**config.mk**
```make
export PLATFORM = ihp-sg13g2
export DESIGN_NAME = predictor_update_arbiter_flat
export DESIGN_NICKNAME = d
export VERILOG_FILES = /design/src/rtl/predictor_update_arbiter_if.sv /design/src/rtl/predictor_update_arbiter.sv /design/src/flat_wrapper.sv
export SDC_FILE = /design/constraint.sdc
export NUM_CORES = 1
export LEC_CHECK = 0
export BUFFER_PORTS_ARGS = -buffer_cell sg13g2_buf_2
export CAP_MARGIN = 20
export CORE_AREA = 25 25 278 281
export DETAILED_ROUTE_END_ITERATION = 7
export DIE_AREA = 0 0 303 306
export HOLD_SLACK_MARGIN = 0.15
export PLACE_DENSITY = 0.41
export SLEW_MARGIN = 15
export SYNTH_ARGS = -nofsm -noshare
export SYNTH_HDL_FRONTEND = slang
export SYNTH_SLANG_ARGS = --single-unit
```
**constraint.sdc**
```tcl
create_clock -name clk -period 3.35 [get_ports clk]
set_input_delay 0.335 -clock clk [delete_from_list [all_inputs] [get_ports clk]]
set_output_delay 0.335 -clock clk [all_outputs]
set_load 0.03 [all_outputs]
```
**src/rtl/predictor_update_arbiter_if.sv**
```systemverilog
// predictor_update_arbiter_if: request, handshake and predictor-update bundle for the update arbiter
interface predictor_update_arbiter_if #(parameter int PTR_W = 2);
    logic             rdy;
    logic             flush;
    logic             a_valid;
    logic [31:0]      a_pc;
    logic             a_taken;
    logic             a_ready;
    logic             b_valid;
    logic [31:0]      b_pc;
    logic             b_taken;
    logic             b_ready;
    logic             update;
    logic [31:0]      update_pc;
    logic             update_result;
    logic [PTR_W:0]   count;

    modport master (
        output rdy, flush, a_valid, a_pc, a_taken, b_valid, b_pc, b_taken,
        input  a_ready, b_ready, update, update_pc, update_result, count
    );

    modport slave (
        input  rdy, flush, a_valid, a_pc, a_taken, b_valid, b_pc, b_taken,
        output a_ready, b_ready, update, update_pc, update_result, count
    );
endinterface

```
**src/rtl/predictor_update_arbiter.sv**
```systemverilog
// predictor_update_arbiter: merges commit (A) and resolve (B) updates through a small queue into one predictor update per cycle
module predictor_update_arbiter #(
    parameter int DEPTH = 4,
    parameter int PTR_W = 2
) (
    input  logic                           clk,
    input  logic                           rst,
    predictor_update_arbiter_if.slave      bus
);
    localparam logic [PTR_W:0] FULL = (PTR_W + 1)'(DEPTH);

    logic [32:0]      mem [DEPTH];
    logic [PTR_W-1:0] head;
    logic [PTR_W-1:0] tail;
    logic [PTR_W:0]   count;
    logic             rr;
    logic             update;
    logic [31:0]      update_pc;
    logic             update_result;

    logic [PTR_W:0]   free;
    logic             open;
    logic             both;
    logic             one_slot;
    logic             push_a;
    logic             push_b;
    logic             pop;

    // Slot accounting uses only the registered count, so a pop never frees a slot in the same cycle
    always_comb begin
        free     = FULL - count;
        open     = rst & bus.rdy & ~bus.flush;
        both     = bus.a_valid & bus.b_valid;
        one_slot = free == (PTR_W + 1)'(1);
        bus.a_ready = open & (free >= (PTR_W + 1)'(2) | (one_slot & (~both | ~rr)));
        bus.b_ready = open & (free >= (PTR_W + 1)'(2) | (one_slot & (~both | rr)));
        push_a   = bus.a_valid & bus.a_ready;
        push_b   = bus.b_valid & bus.b_ready;
        pop      = bus.rdy & ~bus.flush & (count != '0);
    end

    // Accepted entries land at tail; when both are taken A goes first so B follows it
    always_ff @(posedge clk) begin
        if (push_a) mem[tail] <= {bus.a_pc, bus.a_taken};
        if (push_b) mem[tail + PTR_W'(push_a)] <= {bus.b_pc, bus.b_taken};
    end

    // Queue pointers, occupancy, round-robin bit and the registered update output
    always_ff @(posedge clk) begin
        if (!rst) begin
            head          <= '0;
            tail          <= '0;
            count         <= '0;
            rr            <= 1'b0;
            update        <= 1'b0;
            update_pc     <= '0;
            update_result <= 1'b0;
        end else if (bus.rdy) begin
            if (bus.flush) begin
                head   <= '0;
                tail   <= '0;
                count  <= '0;
                update <= 1'b0;
            end else begin
                tail  <= tail + PTR_W'(push_a) + PTR_W'(push_b);
                count <= count + (PTR_W + 1)'(push_a) + (PTR_W + 1)'(push_b) - (PTR_W + 1)'(pop);
                update <= pop;
                if (pop) begin
                    update_pc     <= mem[head][32:1];
                    update_result <= mem[head][0];
                    head          <= head + PTR_W'(1);
                end
                if (one_slot && both) rr <= ~rr;
            end
        end
    end

    assign bus.count         = count;
    assign bus.update        = update;
    assign bus.update_pc     = update_pc;
    assign bus.update_result = update_result;
endmodule

```
**src/flat_wrapper.sv**
```systemverilog
// flat-port wrapper written by rule: the top's interface ports become plain ports
module predictor_update_arbiter_flat 
#(
    parameter int DEPTH = 4,
    parameter int PTR_W = 2
)
  (clk, rst, bus_rdy, bus_flush, bus_a_valid, bus_a_pc, bus_a_taken, bus_b_valid, bus_b_pc, bus_b_taken, bus_a_ready, bus_b_ready, bus_update, bus_update_pc, bus_update_result, bus_count);
  predictor_update_arbiter_if #(.PTR_W(PTR_W)) bus_i ();
  input  logic clk;
  input  logic rst;
  input wire logic [$bits(bus_i.rdy)-1:0] bus_rdy;
  input wire logic [$bits(bus_i.flush)-1:0] bus_flush;
  input wire logic [$bits(bus_i.a_valid)-1:0] bus_a_valid;
  input wire logic [$bits(bus_i.a_pc)-1:0] bus_a_pc;
  input wire logic [$bits(bus_i.a_taken)-1:0] bus_a_taken;
  input wire logic [$bits(bus_i.b_valid)-1:0] bus_b_valid;
  input wire logic [$bits(bus_i.b_pc)-1:0] bus_b_pc;
  input wire logic [$bits(bus_i.b_taken)-1:0] bus_b_taken;
  output wire logic [$bits(bus_i.a_ready)-1:0] bus_a_ready;
  output wire logic [$bits(bus_i.b_ready)-1:0] bus_b_ready;
  output wire logic [$bits(bus_i.update)-1:0] bus_update;
  output wire logic [$bits(bus_i.update_pc)-1:0] bus_update_pc;
  output wire logic [$bits(bus_i.update_result)-1:0] bus_update_result;
  output wire logic [$bits(bus_i.count)-1:0] bus_count;
  assign bus_i.rdy = bus_rdy;
  assign bus_i.flush = bus_flush;
  assign bus_i.a_valid = bus_a_valid;
  assign bus_i.a_pc = bus_a_pc;
  assign bus_i.a_taken = bus_a_taken;
  assign bus_i.b_valid = bus_b_valid;
  assign bus_i.b_pc = bus_b_pc;
  assign bus_i.b_taken = bus_b_taken;
  assign bus_a_ready = bus_i.a_ready;
  assign bus_b_ready = bus_i.b_ready;
  assign bus_update = bus_i.update;
  assign bus_update_pc = bus_i.update_pc;
  assign bus_update_result = bus_i.update_result;
  assign bus_count = bus_i.count;
  predictor_update_arbiter #(.DEPTH(DEPTH), .PTR_W(PTR_W)) u_core (.clk(clk), .rst(rst), .bus(bus_i));
endmodule
```
Word level (Yosys, flattened, before mapping)
Memory sizes are Yosys's and may differ from the RTL's. A register that Yosys moved wholly into a read port is not among the register bits.
Index checks and enable logic that the tools add are counted.
- memories kept: 1
- memory bits (read-only): 0
- logic and storage cells: 49
- RAM bits: 132
- latch bits: 0
- input port bits: 72
- output and inout port bits: 39
- register bits: 9
- reduce and logical (&&, ||, !) cells: 7
- shift operators: 0
- add/subtract/negate cells: 7
- divide/modulo/power cells: 0
- mux-type cells: 9
- equal/unequal tests: 1
- bitwise operators: 18
- multiply operators: 0
- $lt $le $gt $ge: 1
- memories (name ; words ; bits a word ; rd ports ; clocked after Yosys merged registers in ; wr ports ; line ; text):
    u_core.mem ; 4 ; 33 ; 1 ; 1 ; 2 ; predictor_update_arbiter.sv:12 ; logic [32:0] mem [DEPTH];
- operators with widths (operator ; number):
    AND 1 bit ; 11
    adder 3 x 1 -> 3 bit ; 2
    two-way mux 2 bit ; 3
    AND reduction 3 bit ; 2
    two-way mux 1 bit ; 5
    adder 2 x 1 -> 2 bit ; 2
    bitwise OR 1 bit ; 4
    equality test 3 x 1 -> 1 bit, second input constant ; 1
    >= comparator 3 x 2 -> 1 bit, second input constant ; 1
    two-way mux 3 bit ; 1
    NOT 1 bit ; 3
    nonzero test 3 bit ; 1
    subtractor 3 x 1 -> 3 bit ; 1
    subtractor 3 bit, first input constant ; 1
    adder 2 x 1 -> 2 bit, second input constant ; 1
    AND reduction 2 bit ; 1
    nonzero test 2 bit ; 1
    logical AND 1 bit ; 1
    logical NOT 1 bit ; 1

Logic depth before layout (Yosys ltp)
Gate-level depths: netlist (run 1).
- word-level depth: 11
- gate-level depth with buffers: 9
- gate-level depth less buffers: 5

Worst setup path before layout (run 1)
No wires, ideal clock.
- path kind: input -> register
- start: input bus_flush
- end: memory u_core.mem[1][21]
- path slack: 1.889 ns
- stages: 8
- arrival: 1.344 ns
- data required time: 3.233 ns
- path through: buf_16 > nand3b_1 > a21o_2 > buf_8 > nor4_2 > buf_8 > a22oi_1 > nand2_1
- RTL lines (item ; line ; text):
    start: declaration ; flat_wrapper.sv:12 ; input wire logic [$bits(bus_i.flush)-1:0] bus_flush;
    end: declaration ; predictor_update_arbiter.sv:12 ;

==> results of run 1 <==
-- logic make-up (layout without fill, tap and decap cells) --
| family | count (synthesis) | in the layout | synth area share (%) |
|---|---|---|---|
| multiplexers | 34 | 34 | 8.06 |
| other | 1 | 174 | 0.0458 |
| AO/OA/AOI/OAI | 261 | 261 | 16.7 |
| buffers and inverters | 121 | 346 | 7.84 |
| XOR/XNOR | 1 | 1 | 0.0917 |
| flip-flops | 174 | 174 | 53.8 |
| AND/OR/NAND/NOR | 260 | 260 | 13.5 |
-- worst min-delay path, delay by kind of cell --
family | cells | cell delay [ns]
buffers and inverters | 1 | 0.07
AOI/OAI and AO/OA | 1 | 0.05
and+or+nand+nor | 1 | 0.04
-- per-layer routing --
layer	wire (um)	share of wire [%]
Metal2	21100	50
Metal4	1040	2.5
Metal5	48	0.11
Metal3	20000	47
-- worst max path at each step --
stage / from / slack (ns) / end / cells after the start
2_1_floorplan: bus_flush / 1.89 / u_core.mem[1][21] / 8
3_3_place_gp: rst / 1.16 / u_core.mem[1][28] / 9
3_5_place_dp: rst / 1.16 / u_core.mem[1][28] / 9
4_1_cts: rst / 1.07 / u_core.mem[1][11] / 10
5_1_grt: u_core.bus.count[0] / 0.94 / u_core.mem[1][11] / 9
6_report: rst / 1.09 / u_core.mem[1][11] / 10
-- sequential cells by signal, summed over array words and instances (netlist names) --
signal / cells
u_core.head: 2
u_core.bus.update_result: 1
u_core.mem: 132
u_core.rr: 1
u_core.bus.update_pc: 32
u_core.bus.count: 3
u_core.tail: 2
u_core.bus.update: 1
-- what timing repair did --
action,CTS,global route
endpoints found under the setup margin,0,0
endpoints found under the hold margin,77,1
hold buffers,43,1
resized for setup,0,0
setup buffers,0,0
-- power breakdown --
| part | switching (uW) | total (uW) | internal, uW |
|---|---|---|---|
| Combinational | 289 | 601 | 312 |
| Sequential | 151 | 3530 | 3380 |
| Clock | 701 | 2130 | 1430 |
| Total | 1140 | 6270 | 5120 |
-- synth_stat cells (all sizes together) (2+ instances only) --
library cell | number | area (um2)
inv | 40 | 218
dfrbpq | 174 | 8520
mux4 | 33 | 1260
buf | 81 | 1020
nor2 | 8 | 58.1
nor4 | 7 | 142
a21o | 5 | 65.3
o21ai | 77 | 699
nand4 | 2 | 21.8
nand3 | 37 | 336
or3 | 2 | 25.4
a22oi | 137 | 1490
a21oi | 42 | 386
nand2 | 176 | 1280
nand3b | 3 | 38.1
nor3 | 5 | 45.4
nand2b | 7 | 63.5
or2 | 2 | 18.1
nor2b | 3 | 27.2
and2 | 6 | 54.4
-- cell type report --
cell class | instances | share of cell area (%)
Clock buffer | 49 | 7.51
Clock inverter | 14 | 0.381
Inverter | 40 | 1.09
Multi-Input combinational cell | 556 | 30.3
Sequential cell | 174 | 42.6
Tie cell | 174 | 6.31
Timing Repair Buffer | 243 | 11.9
-- through the flow --
stage                     total power (uW)  area (um2)  setup slack (ns)  hold slack (ns)
after floorplan                       3920       17100              1.89            0.260
after global placement                4130       17700              1.16            0.274
after detailed placement              4120       17700              1.16            0.277
after CTS                             6310       20000              1.07            0.150
after global routing                  6500       20000             0.941            0.150
final                                 6270       20000              1.09            0.191
==> flow_summary.ini, run 1 <==
[synthesis]
synth_warnings = 1
ys_seq_area_share_pct = 53.8
synth_area_per_cell_um2 = 18.6
synth-seq-cells = 174
synth_cells = 852
synth-main-ff-cell = dfrbpq_1
netlist_area_mm2 = 0.0158
yosys.cell_types.count = 32

[route]
ant_nets = 0
viasPerCell = 5.92
drtIter0Drc = 312
drt-wirelength-per-cell_um = 33.8
drc = 0
drt_wl_total_um = 42200
vias = 7399
firstDrtPassIters = 4

[placement]
io_buffers = 110
dp_hpwl_um = 32000
place_congestion = 0.482
dpl.cell_count = 1143

[global_routing]
gr-total-overflow = 0
antenna_found_initial = 0
grtUsagemetal3_pct = 10.3
grt_pass1_wl_um = 61600
grt_pass1_vias = 7955
busiest_layer = Metal2
grt_use_total_pct = 5.96
grt_max_degree = 17
grt_use_metal2_pct = 13.9
use_metal4_pct = 0.0459

[sta]
fin_crit_ns = 2.26
hold_viol = 0
final-max-slew-violation-count = 0
max_freq_mhz = 443
slew_headroom_pct = 78.6
worst_slew_pin_slew_ns = 0.538
fin_tns_setup_ns = 0
setup_viol = 0
finalCritPeriodShare_pct = 67.4
drv_fanout = 1
fin_skew_ns = 0.00725
rsz0062_at_grt = false

[worst_hold_path]
min-delay-start = bus_a_pc[28]
worstHoldEndpoint = u_core.mem[3][29]
hold_depth = 3
hp-class = input pin to register

[clock_network]
cts-root-buf = buf_8
cts.path.max_buffers = 3
clkTransAtPathRegs_ns = 0.03
cts_buffers = 49
cts_tree = built
htreeDepth = 5
clkSinkCount = 174
clk_latency_ns = 0.38

[cells_and_area]
nets = 1310
final_common_cell = nand2_1
synthToLayoutAreaGrowth_pct = 26.4
fin_cells = 1250
final_cell_mix = 176 x nand2_1, 174 x dfrbpq_1, 174 x tiehi
postLayoutCoreUtil_pct = 31.3
drive_above_1_share_pct = 13.7
num_antenna_cells = 0
multi_input_area_mm2 = 0.00607
fillers = 4289
regArea_mm2 = 0.00852

[floorplanning]
die_h_um = 306
start_util_pct = 24.8
die_area_mm2 = 0.0927
core-area_mm2 = 0.0639
n_tap_cell = 0
chipWidth_um = 303
num_rows = 67
io_pins = 111

[worst_setup_path]
critical-path-max-stage-delay_ns = 0.42
crit_arrival_ns = 2.52
cpLargestDelayFamily = buffers and inverters
critPathMaxFanout = 8
required_ns = 3.61
crit_chain = dlygate4sd3_1, buf_2, nand3b_1, a21o_2, buf_1, nor4_2, buf_1, a22oi_1, nand2_1, dlygate4sd3_1
cp-end-kind = register
slowest_stage = nor4_2
cp-start-kind = input pin
r2r-start = u_core.bus.count[0]
reg2regPathDepth = 9
r2r-end = u_core.mem[1][11]
r2r_slack_ns = 1.16
crit_type = input pin to register
cp_num_buf_inv = 5

[run_status]
violations = fanout limit
status = complete, but fails checks

[power]
p_leak_uw = 2.84
power_density_mw_per_mm2 = 313
peakVddDrop_uv = 7570

[run]
drv.max_cap_violation_count = 0
Power figures use the tool's default switching activity.
==> run 2: changes to the inputs <==
Settings changed: ABC_AREA set to 1.
Clock period 3.35 ns to 2.3 ns, I/O delays scaled along.
==> flow_summary.ini, run 2 <==
[power]
peakVddDrop_uv = 4580
p_leak_uw = 2.78
switching_share_pct = 17.9
pwr-share-seq_pct = 53.7
totalPowerFinal_uw = 8180
switchingPower_uw = 1460
power_density_mw_per_mm2 = 386
p_clk_share_pct = 38.4
internal_power_uw = 6710
combPwrFrac_pct = 8.0

[sta]
fin_crit_ns = 2.13
worst_slew_pin_slew_ns = 0.305
fin_tns_setup_ns = 0
slew_headroom_pct = 87.8
rsz0062_at_grt = false
final-max-slew-violation-count = 0
finalCritPeriodShare_pct = 92.5
max_freq_mhz = 470
drv_fanout = 1
hold_viol = 0
setup_viol = 0
fin_skew_ns = 0.00667

[global_routing]
grt_pass1_wl_um = 63500
antenna_found_initial = 0
grt_use_total_pct = 6.03
grt_pass1_vias = 8799
grt_max_degree = 17
gr-total-overflow = 0

[route]
viasPerCell = 5.51
drc = 0
wl_metal3_um = 21200
ant_nets = 0
drt_wl_total_um = 42700
wl_metal2_um = 20600
firstDrtPassIters = 4
drtIter0Drc = 324
vias = 8063
metal4WireLength_um = 832
drt-wirelength-per-cell_um = 29.2

[synthesis]
synth-seq-cells = 174
synth_area_leaders = dfrbpq_1 54%, a22oi_1 11%, o21ai_1 9.8%
synth-main-ff-cell = dfrbpq_1
yosys.cell_types.count = 26
synth_warnings = 1
synth_area_per_cell_um2 = 16.1
synth_most_common_cell = dfrbpq_1
yosys.area.top_type_share_pct = 54.0
synth_common_cells = 174 x dfrbpq_1, 171 x o21ai_1, 166 x a22oi_1, 148 x inv_1, 104 x a21oi_1
netlist_area_mm2 = 0.0158
ys_seq_area_share_pct = 54.0
synth_cells = 981
synth_top_area_cell = dfrbpq_1

[cells_and_area]
synthToLayoutAreaGrowth_pct = 34.1
final_cell_mix = 174 x dfrbpq_1, 174 x tiehi, 171 x o21ai_1
largest-register = u_core.mem
postLayoutCoreUtil_pct = 33.1
drive_above_1_share_pct = 13.4
largest_reg_flops = 132
num_antenna_cells = 0
finalInstanceArea_mm2 = 0.0212
reg.largest.list = u_core.mem x132, u_core.bus.update_pc x32, u_core.bus.count x3
nets = 1524

[floorplanning]
chipWidth_um = 303
n_tap_cell = 0
core-area_mm2 = 0.0639
start_util_pct = 24.7
die_h_um = 306
num_rows = 67
io_pins = 111
die_area_mm2 = 0.0927

[worst_setup_path]
required_ns = 2.54
cp-start-kind = input pin
r2r_slack_ns = 0.20
cp-end-kind = register
crit_arrival_ns = 2.37
critPathMaxFanout = 7
crit_type = input pin to register

[run]
drv.max_cap_violation_count = 0

[placement]
place_area_mm2 = 0.0178
io_buffers = 110
place_congestion = 0.509
dp_hpwl_um = 32100

[clock_network]
cts.path.max_buffers = 3
clkTransAtPathRegs_ns = 0.03
clkSinkCount = 174
cts_tree = built
cts-root-buf = buf_8
clk_latency_ns = 0.38
cts_buffers = 49
htreeDepth = 5

[run_status]
violations = fanout limit
status = complete, but fails checks

[worst_hold_path]
hp-class = input pin to register
-- run 2: cell count changes in the layout (fill, tap and decap cells not counted), moves of 15 or more --
cell / before / now
a21oi_1: 41 / 104
a22oi_1: 137 / 166
buf_2: 113 / 128
dlygate4sd3_1: 44 / 105
inv_1: 54 / 162
mux4_1: 33 / 0
nand2_1: 176 / 82
nand3_1: 37 / 8
o21ai_1: 77 / 171
-- run 2: cells by family (layout without fill, tap and decap cells) --
logic type,count (synthesis),count (layout),synth area share (%)
flip-flops,174,174,54.0
buffers and inverters,235,545,12.0
XOR/XNOR,4,4,0.368
AO/OA/AOI/OAI,441,441,27.2
AND/OR/NAND/NOR,126,126,6.32
other,1,174,0.0460
-- run 2: worst paths after layout --
kind	from	end	cells past startpoint
hold / removal	bus_b_valid	u_core.tail[0]	5
setup / recovery	bus_rdy	u_core.mem[0][32]	17
setup reg to reg	u_core.bus.count[1]	u_core.mem[2][6]	12
hold reg to reg	u_core.mem[3][29]	u_core.mem[3][29]	2
-- run 2: timing repair --
| action | CTS | global route |
|---|---|---|
| hold buffers | 105 | 0 |
| setup endpoints to repair | 0 | 23 |
| setup buffers | 0 | 2 |
| endpoints found under the hold margin | 140 | 0 |
| gates resized for setup | 0 | 16 |
-- run 2: cell type report --
cell class              count  area [um2]
clock buffers              49        1500
tie cells                 174        1260
fillers                  4250       42800
flip-flops and latches    174        8520
repair buffers            328        3590
clock inverters            14        76.2
multi-input cells         571        5360
inverters                 154         853
-- run 2: stage by stage --
step	hold WS [ns]	setup slack, ns	cells
3_3_place_gp	0.292	0.190	1294
5_1_grt	0.185	0.00431	1464
4_1_cts	0.159	0.0166	1462
6_report	0.184	0.172	1464
3_5_place_dp	0.295	0.137	1294
2_1_floorplan	0.279	0.664	1154
-- run 2: power by group through the flow --
stage / registers, uW / logic [uW] / clock network, uW
finish: 4390 / 650 / 3140
global route: 4410 / 738 / 3320
CTS: 4390 / 656 / 3180
detailed placement: 4430 / 568 / 0
global placement: 4420 / 572 / 0
floorplan: 4420 / 375 / 0
-- run 2: metal layers --
metal	GRT usage [%]	vias to the layer above	part of all wire, %
Metal5	0	-	0
Metal2	13.3	3619	48
Metal4	0.119	0	1.9
Metal3	10.9	127	50
Metal1	-	4317	-
-- run 2: critical path, stage by stage --
cell	delay (ns)
dlygate4sd3_1	0.34
buf_2	0.08
nand2_2	0.07
nor2_2	0.07
nand2_2	0.06
nor2_2	0.09
nand2_2	0.10
inv_2	0.05
nand2_2	0.06
xnor2_1	0.18
inv_2	0.07
nor2_2	0.10
buf_1	0.17
buf_2	0.18
a22oi_1	0.07
dlygate4sd3_1	0.40
o21ai_1	0.04
